File: src/rtl/educ8_timing_gen_pkg.sv
// -----------------------------------------------------------------------------
// educ8_timing_gen_pkg
//  Shared definitions for the EDUC-8 major-state / time-state generator:
//   - major-state encodings (FETCH, DEFER, EXEC; encoding 3 is never entered)
//   - opcode constants the sequencer needs to pick the next major cycle
//   - time-state width and the last time state of a major cycle
//   - next_major_f(): the major-cycle transition table, kept here so any other
//     block that needs to predict the next cycle uses the same decision.
// -----------------------------------------------------------------------------
package educ8_timing_gen_pkg;

  // Major-state encodings, driven straight out on the 'major' port.
  typedef enum logic [1:0] {
    MS_FETCH = 2'd0,
    MS_DEFER = 2'd1,
    MS_EXEC  = 2'd2,
    MS_RSVD  = 2'd3
  } major_t;

  // Opcodes that change the shape of an instruction.
  localparam logic [2:0] OP_JMP = 3'd5;  // JMP: address is the whole job
  localparam logic [2:0] OP_IOT = 3'd6;  // IOT: completes in FETCH
  localparam logic [2:0] OP_OPR = 3'd7;  // OPR: completes in FETCH

  // Time states T0..T3.
  localparam int          TS_W    = 2;
  localparam logic [TS_W-1:0] TS_LAST = 2'd3;

  // Major cycle that follows 'cur' given the instruction register contents.
  //  FETCH: IOT/OPR finish here; otherwise an indirect reference needs DEFER;
  //         a direct JMP is finished once the address is known; everything
  //         else goes to EXEC.
  //  DEFER: JMP is finished once the effective address is fetched.
  //  EXEC : always back to FETCH.
  //  The reserved encoding recovers to FETCH rather than wedging.
  function automatic major_t next_major_f(input major_t     cur,
                                          input logic [2:0] op,
                                          input logic       ind);
    major_t nxt;
    nxt = MS_FETCH;
    case (cur)
      MS_FETCH: begin
        if (op == OP_IOT || op == OP_OPR) nxt = MS_FETCH;
        else if (ind)                     nxt = MS_DEFER;
        else if (op == OP_JMP)            nxt = MS_FETCH;
        else                              nxt = MS_EXEC;
      end
      MS_DEFER: begin
        if (op == OP_JMP) nxt = MS_FETCH;
        else              nxt = MS_EXEC;
      end
      MS_EXEC:  nxt = MS_FETCH;
      default:  nxt = MS_FETCH;
    endcase
    return nxt;
  endfunction

endpackage

File: src/rtl/educ8_timing_gen_tick_div.sv
// -----------------------------------------------------------------------------
// em_tick_div
//  Time-state prescaler. Counts 0..CLK_DIV-1 while enabled and flags the clk
//  on which the count reaches CLK_DIV-1; the time state advances on that edge.
//  With CLK_DIV=1 the counter never leaves 0 and tick simply follows en.
//
//  Ports
//   clk   in  1  system clock
//   nclr  in  1  asynchronous active-low reset
//   en    in  1  count enable (sequencer running)
//   sclr  in  1  synchronous clear (held while the sequencer is stopped so the
//                first time state after RUN is a full CLK_DIV clocks long)
//   tick  out 1  combinational strobe from the registered count
// -----------------------------------------------------------------------------
module em_tick_div #(
  parameter int CLK_DIV = 1
) (
  input  logic clk,
  input  logic nclr,
  input  logic en,
  input  logic sclr,
  output logic tick
);

  // Values below 1 make no sense; treat them as "advance every clk".
  localparam int DIV_EFF = (CLK_DIV < 1) ? 1 : CLK_DIV;
  localparam int CNT_W   = (DIV_EFF > 1) ? $clog2(DIV_EFF) : 1;
  localparam logic [CNT_W-1:0] CNT_LAST = CNT_W'(DIV_EFF - 1);

  logic [CNT_W-1:0] count_reg;
  logic [CNT_W-1:0] count_next;

  assign tick = en && (count_reg == CNT_LAST);

  always_comb begin
    count_next = count_reg;
    if (sclr) begin
      count_next = '0;
    end else if (en) begin
      count_next = tick ? '0 : count_reg + CNT_W'(1);
    end
  end

  always_ff @(posedge clk or negedge nclr) begin
    if (!nclr) begin
      count_reg <= '0;
    end else begin
      count_reg <= count_next;
    end
  end

endmodule

File: src/rtl/educ8_timing_gen.sv
// -----------------------------------------------------------------------------
// educ8_timing_gen
//  Major-state / time-state generator for the EDUC-8 control section.
//  Steps through FETCH, DEFER and EXEC major cycles of four time states each
//  and feeds the em_74138 time-state decoder (tstate -> a[1:0], dec_en ->
//  enables). RUN/HALT/STEP come from the front panel; opcode/indirect come
//  from the instruction register and are only looked at on cycle_end.
//
//  Parameters
//   CLK_DIV     clk cycles per time state (>=1)
//
//  Ports
//   clk         in   1  system clock
//   nclr        in   1  asynchronous active-low reset
//   run_req     in   1  RUN request (level)
//   halt_req    in   1  HALT request (level, only honoured at cycle_end)
//   sstep       in   1  stop at every instruction boundary
//   opcode      in   3  IR[0:2]
//   indirect    in   1  IR indirect bit
//   tstate      out  2  current time state T0..T3
//   major       out  2  current major state (0 FETCH, 1 DEFER, 2 EXEC)
//   dec_en      out  1  decoder enable, identical to running
//   running     out  1  sequencer active
//   tick        out  1  time state advances on this clk edge
//   cycle_end   out  1  tick during T3
//   instr_done  out  1  cycle_end whose next major cycle is FETCH
// -----------------------------------------------------------------------------
module educ8_timing_gen
  import educ8_timing_gen_pkg::*;
#(
  parameter int CLK_DIV = 1
) (
  input  logic       clk,
  input  logic       nclr,
  input  logic       run_req,
  input  logic       halt_req,
  input  logic       sstep,
  input  logic [2:0] opcode,
  input  logic       indirect,
  output logic [1:0] tstate,
  output logic [1:0] major,
  output logic       dec_en,
  output logic       running,
  output logic       tick,
  output logic       cycle_end,
  output logic       instr_done
);

  logic            running_reg;
  logic [TS_W-1:0] tstate_reg;
  major_t          major_reg;
  major_t          major_next;
  logic            stop_next;
  logic            tick_int;

  // Prescaler: counts only while running and is held clear while stopped,
  // so RUN sampled at edge N gives the first tick at edge N+CLK_DIV.
  em_tick_div #(
    .CLK_DIV (CLK_DIV)
  ) u_tick_div (
    .clk  (clk),
    .nclr (nclr),
    .en   (running_reg),
    .sclr (!running_reg),
    .tick (tick_int)
  );

  // Next major cycle and the stop decision are computed every clk but only
  // take effect on cycle_end. halt_req is a level sampled there, so a HALT
  // raised mid-cycle still lets the cycle finish.
  always_comb begin
    major_next = next_major_f(major_reg, opcode, indirect);
    stop_next  = halt_req || (sstep && (major_next == MS_FETCH));
  end

  // Sequencer. Stopped: wait for RUN without HALT. Running: advance the time
  // state on each tick; the 3->0 wrap closes the major cycle. When a stop is
  // taken the wrap has already returned tstate to T0 and major holds the
  // cycle that would have run next, so a later RUN resumes right there.
  always_ff @(posedge clk or negedge nclr) begin
    if (!nclr) begin
      running_reg <= 1'b0;
      tstate_reg  <= '0;
      major_reg   <= MS_FETCH;
    end else if (!running_reg) begin
      if (run_req && !halt_req) begin
        running_reg <= 1'b1;
        tstate_reg  <= '0;
      end
    end else if (tick_int) begin
      tstate_reg <= tstate_reg + TS_W'(1);
      if (tstate_reg == TS_LAST) begin
        major_reg <= major_next;
        if (stop_next) begin
          running_reg <= 1'b0;
        end
      end
    end
  end

  // Strobes are derived from registered state; tick_int is already gated by
  // running, so all three are low while stopped.
  assign tick       = tick_int;
  assign cycle_end  = tick_int && (tstate_reg == TS_LAST);
  assign instr_done = cycle_end && (major_next == MS_FETCH);

  assign tstate  = tstate_reg;
  assign major   = major_reg;
  assign running = running_reg;
  assign dec_en  = running_reg;

endmodule

File: config.mk
export PLATFORM = ihp-sg13g2
export DESIGN_NAME = educ8_timing_gen
export DESIGN_NICKNAME = d
export VERILOG_FILES = /design/src/rtl/educ8_timing_gen_pkg.sv /design/src/rtl/educ8_timing_gen_tick_div.sv /design/src/rtl/educ8_timing_gen.sv
export SDC_FILE = /design/constraint.sdc
export NUM_CORES = 1
export LEC_CHECK = 0
export BUFFER_PORTS_ARGS = -buffer_cell sg13g2_buf_2
export CAP_MARGIN = 20
export CORE_AREA = 24 24 87 90
export CTS_CLUSTER_SIZE = 4
export DETAILED_ROUTE_END_ITERATION = 8
export DIE_AREA = 0 0 111 114
export GPL_TIMING_DRIVEN = 0
export SLEW_MARGIN = 40
export SYNTH_ARGS = -nofsm -noshare
export SYNTH_HDL_FRONTEND = slang
export SYNTH_SLANG_ARGS = --single-unit
File: constraint.sdc
create_clock -name clk -period 2.4 [get_ports clk]
set_clock_uncertainty 0.15 [all_clocks]
set_input_delay 0.72 -clock clk [delete_from_list [all_inputs] [get_ports clk]]
set_output_delay 0.72 -clock clk [all_outputs]
set_load 0.03 [all_outputs]
==> results of run 1 <==
==> worst max-delay path: stages <==
cell and delay, ps:
buf_2 50, nor2b_1 110, nand3_1 120, a21oi_1 90, buf_2 140
==> routing by layer <==
metal	share of wire (%)	vias to the layer above	global-route usage, %
Metal1	-	162	-
Metal2	43	110	3.59
Metal3	56	0	3.10
Metal4	0	0	0
Metal5	0	-	0
==> cell families after synthesis <==
family,count (synthesis),synth area share (%)
xor gates and xnor gates,1,2.87
and+or+nand+nor,12,21.1
AOI/OAI and AO/OA,11,21.1
buffers and inverters,5,6.45
DFF,5,48.4
==> path summary, 6_finish.rpt <==
kind	start	end	slack, ps	cells past startpoint
max	opcode[0]	instr_done	300	5
min	major[1]$_DFFE_PN0P_	major[1]$_DFFE_PN0P_	180	2
max reg2reg	tstate[0]$_DFFE_PN0P_	major[1]$_DFFE_PN0P_	1420	4
min reg2reg	major[1]$_DFFE_PN0P_	major[1]$_DFFE_PN0P_	180	2
max in group asynchronous	nclr	major[0]$_DFFE_PN0P_	1440	1
min in group asynchronous	nclr	dec_en$_DFF_PN0_	630	1
==> final cells by class <==
cell class	instances	area (µm²)	share of cell area [%]
Timing Repair Buffer	17	154	22.3
Clock buffer	3	27.2	3.93
Clock inverter	1	5.44	0.785
Multi-Input combinational cell	24	229	33.0
Inverter	3	18.1	2.62
Buffer	2	14.5	2.09
Sequential cell	5	245	35.3
==> synthesized netlist by cell type <==
cell / n / area, µm²
a21oi_1: 5 / 45.4
dfrbpq_1: 5 / 245
nand3_1: 4 / 36.3
o21ai_1: 4 / 36.3
buf_1: 2 / 14.5
inv_1: 2 / 10.9
nand2_1: 2 / 14.5
nand2b_1: 2 / 18.1
nor2b_1: 2 / 18.1
a221oi_1: 1 / 14.5
a22oi_1: 1 / 10.8
and2_1: 1 / 9.07
inv_2: 1 / 7.26
nor2_2: 1 / 10.9
xnor2_1: 1 / 14.5
==> metrics by stage <==
stage	setup slack (ps)	util [%]	hold slack, ps
floorplan	373	-	228
global placement	302	17.4	168
detailed placement	287	17.4	177
CTS	287	18.2	188
global route	239	18.2	210
finish	300	18.2	175
==> where the power goes <==
group / total, mW / internal, mW / switching (mW)
Clock: 0.0464 / 0.0257 / 0.0205
Combinational: 0.174 / 0.0656 / 0.108
Sequential: 0.194 / 0.167 / 0.0277
Total: 0.415 / 0.258 / 0.157
==> impl_metrics.py, run 1 <==
metrics = {
    "run_status": {
        "outcome": "complete, no violations",
    },
    "clocking": {
        "path_clk_slew_ps": 30,
        "cts_tree": "done",
        "post_cts_resized": 0,
        "cts_buffers": 3,
        "cts_max_level": 1,
        "clk_latency_ps": 140,
        "clock-root-buffer": "buf_2",
        "cts_sinks": 5,
        "cts_setup_buffers": 0,
        "hold_buffers": 0,
        "cts_buffer_depth": 2,
    },
    "drt": {
        "drt_wl_total_mm": 1.33,
        "drc_errors": 0,
        "wl_metal3_um": 748,
        "metal2Wirelength_um": 576,
        "drt_iter0_drc": 6,
        "vias_per_cell": 4.95,
        "dr_wl_metal4_um": 0,
        "dr.pass1.iters": 2,
        "ant_nets": 0,
        "wl_per_cell_um": 24.1,
        "num_vias": 272,
    },
    "grt": {
        "grt_max_degree": 6,
        "overflow": 0,
        "track_usage_pct": 1.66,
        "grt_pass1_vias": 285,
        "antenna_found_initial": 0,
        "grt_pass1_wl_mm": 2.05,
    },
    "hold_path": {
        "hold_class": "flop to flop",
    },
    "place": {
        "portBuffers": 17,
        "placed_cells": 51,
        "postPlaceCellArea_um2": 660,
        "place_congestion": 0.503,
    },
    "power_and_ir_drop": {
        "power.ir.vdd_worst_mv": 0.928,
        "p_per_area_nw_per_um2": 598,
        "power.total_mw": 0.415,
        "leakagePower_nw": 194,
    },
    "timing": {
        "worst_pin_slew_ps": 213,
        "max_freq_ghz": 0.476,
        "drv_fanout": 0,
        "post-route-period-util_pct": 87.5,
        "rsz0062_at_grt": "no",
        "finalCriticalPeriod_ps": 2100,
        "slew_headroom_pct": 91.5,
        "setup_violations": 0,
        "finalSetupTns_ps": 0,
        "final_max_slew_viol_count": 0,
        "hold_viol": 0,
    },
    "yosys": {
        "syn_area_um2": 506,
        "syn_inst": 34,
        "syn_nets": 43,
        "ys_seq_area_share_pct": 48.4,
        "yosysWarnings": 1,
        "synth-seq-cells": 5,
        "avgSynthCellArea_um2": 14.9,
        "synth_cell_types": 15,
    },
    "layout": {
        "drive_gt1_share_pct": 40.0,
        "fin_area_um2": 693,
        "final-instance-count-excl-fill": 55,
        "layout_commonest_cell": "buf_2",
        "diodes": 0,
        "syn2layout_area_growth_pct": 36.9,
        "most-common-layout-cells": "buf_2, a21oi_1, dfrbpq_1",
        "nFillCells": 297,
        "final_nets": 65,
    },
    "floorplanning": {
        "dieArea_um2": 12700,
        "dieWidth_um": 111,
        "die_h_um": 114,
        "design.core.area_um2": 3800,
        "num_io_pins": 18,
        "tap-cell-count": 0,
        "initial_core_util_pct": 13.3,
        "core.rowCount": 16,
    },
    "worst_setup_path": {
        "cp_max_fo": 2,
        "startpoint_type": "primary input",
        "crit_required_ps": 1530,
        "path_class": "primary input to primary output",
        "worst_setup_path_end_kind": "primary output",
        "arrival_ps": 1230,
    },
    "flow_run": {
        "cap_violations": 0,
    },
}
Power figures use the tool's default switching activity.
==> inputs of run 2 (changes only) <==
Settings changed: PLACE_DENSITY from default to 0.39.
==> run 2 against run 1 <==
Critical path depth unchanged. Clock power barely moved. Largest power group unchanged. Sequential cell count unchanged. Global-route usage hardly changed. First-iteration DRC count grew 120%. Non-clock buffer count did not move. Routed wire length fell by 0.68%. Critical path type unchanged. Final cell count did not move. Hold slack improved by 2.3 ps. Utilization is the same. Maximum frequency is 0.67% lower. Clock-buffer cell count is the same.
==> impl_metrics.py, run 2 (synthesis results as in run 1) <==
metrics = {
    "floorplanning": {
        "initial_core_util_pct": 13.3,
        "num_io_pins": 18,
        "tap-cell-count": 0,
        "design.core.area_um2": 3800,
        "die_h_um": 114,
        "core.rowCount": 16,
        "dieWidth_um": 111,
        "dieArea_um2": 12700,
    },
    "layout": {
        "post-route-util_pct": 18.2,
        "layout_commonest_cell": "buf_2",
        "multi_input_area_um2": 229,
        "final_nets": 65,
        "syn2layout_area_growth_pct": 36.9,
        "seqCellArea_um2": 245,
        "most-common-layout-cells": "buf_2, a21oi_1, dfrbpq_1",
        "drive_gt1_share_pct": 40.0,
        "nFillCells": 290,
        "diodes": 0,
    },
    "timing": {
        "max_freq_ghz": 0.473,
        "post-route-period-util_pct": 88.1,
        "rsz0062_at_grt": "no",
        "finalSetupTns_ps": 0,
        "hold_viol": 0,
        "worst_pin_slew_ps": 224,
        "holdWs_ps": 178,
        "finalCriticalPeriod_ps": 2110,
        "slew_headroom_pct": 91.1,
        "drv_fanout": 0,
        "setup_violations": 0,
        "final_max_slew_viol_count": 0,
    },
    "worst_setup_path": {
        "worst-path-buf-inv": 2,
        "max_stage_delay_ps": 140,
        "slowest_stage": "buf_2",
        "cp_max_fo": 2,
        "startpoint_type": "primary input",
        "crit_chain": "buf_2 > nor2b_1 > nand3_1 > a21oi_1 > buf_2",
        "setup.worst_path.start": "opcode[0]",
        "ff2ff_path_depth": 4,
        "path_delay_family": "simple AND/OR/NAND/NOR gates",
        "reg2reg_from": "tstate[0]$_DFFE_PN0P_",
        "path_class": "primary input to primary output",
        "arrival_ps": 1240,
        "crit_top_cell": "buf_2",
        "r2r_end": "major[1]$_DFFE_PN0P_",
        "crit_required_ps": 1530,
        "worst_setup_path_end_kind": "primary output",
        "rrSetupSlack_ps": 1400,
    },
    "clocking": {
        "hold_buffers": 0,
        "path_clk_slew_ps": 40,
        "clock-root-buffer": "buf_2",
        "cts_max_level": 1,
        "cts_buffers": 3,
        "clk_latency_ps": 140,
        "cts_tree": "done",
        "cts_setup_buffers": 0,
        "post_cts_resized": 0,
        "cts_sinks": 5,
        "cts_buffer_depth": 2,
    },
    "grt": {
        "antenna_found_initial": 0,
        "overflow": 0,
        "grt_pass1_vias": 307,
        "grt_max_degree": 6,
        "grt_pass1_wl_mm": 2.10,
        "track_usage_pct": 1.67,
    },
    "power_and_ir_drop": {
        "power.ir.vdd_worst_mv": 2.21,
        "p_per_area_nw_per_um2": 599,
        "leakagePower_nw": 195,
        "power.total_mw": 0.415,
    },
    "hold_path": {
        "hold_path_end": "tstate[0]$_DFFE_PN0P_",
        "whs_path_depth": 1,
        "hold_path.startpoint": "tstate[0]$_DFFE_PN0P_",
        "hold_class": "flop to flop",
    },
    "drt": {
        "ant_nets": 0,
        "drt_wl_total_mm": 1.32,
        "metal2Wirelength_um": 687,
        "vias_per_cell": 5.13,
        "drc_errors": 0,
        "num_vias": 282,
        "dr_wl_metal4_um": 0,
        "dr.pass1.iters": 3,
        "wl_per_cell_um": 23.9,
        "wl_metal3_um": 629,
        "drt_iter0_drc": 13,
    },
    "flow_run": {
        "cap_violations": 0,
    },
    "run_status": {
        "outcome": "complete, no violations",
    },
    "place": {
        "place_congestion": 0.497,
        "portBuffers": 17,
        "hpwlAfterDp_mm": 1.16,
    },
}
==> run 2: cell counts in the layout (fill, tap and decap cells not counted) <==
Identical to the previous run, type by type.
==> run 2: worst max path at each step <==
| stage | to | cells past startpoint | slack, ps |
|---|---|---|---|
| after floorplan | instr_done | 3 | 370 |
| after detailed placement | instr_done | 5 | 270 |
| after global routing | instr_done | 5 | 210 |
| after global placement | instr_done | 5 | 290 |
| after CTS | instr_done | 5 | 270 |
| final | instr_done | 5 | 290 |
==> run 2: routing by layer <==
| metal | vias up | global-route usage, % | part of all wire [%] |
|---|---|---|---|
| Metal1 | 162 | - | - |
| Metal2 | 120 | 4.51 | 52 |
| Metal3 | 0 | 2.44 | 48 |
| Metal4 | 0 | 0 | 0 |
| Metal5 | - | 0 | 0 |
==> run 2: area by class of cell <==
class | instances | share of cell area [%]
buffer | 2 | 2.09
clock buffer | 3 | 3.93
clock inverter | 1 | 0.785
inverter | 3 | 2.62
multi-input combinational | 24 | 33.0
sequential | 5 | 35.3
timing repair buffer | 17 | 22.3
==> run 2: where the power goes <==
part | total (mW) | internal [mW] | switching, mW
Sequential | 0.194 | 0.166 | 0.0271
Combinational | 0.175 | 0.0657 | 0.110
Clock | 0.0462 | 0.0257 | 0.0203
==> run 2: worst reg2reg max path, stage delays in order (launching register included) <==
cell and delay [ps]:
dfrbpq_1 230, nand3_1 230, nor2_2 100, o21ai_1 60
o21ai_1 90
==> run 2: per-stage QoR <==
stage                     instance area (µm²)  setup slack, ps  instances
after floorplan                           506              373         34
after global placement                    660              292         51
after detailed placement                  660              265         51
after CTS                                 693              266         55
after global routing                      693              212         55
final                                     693              286         55
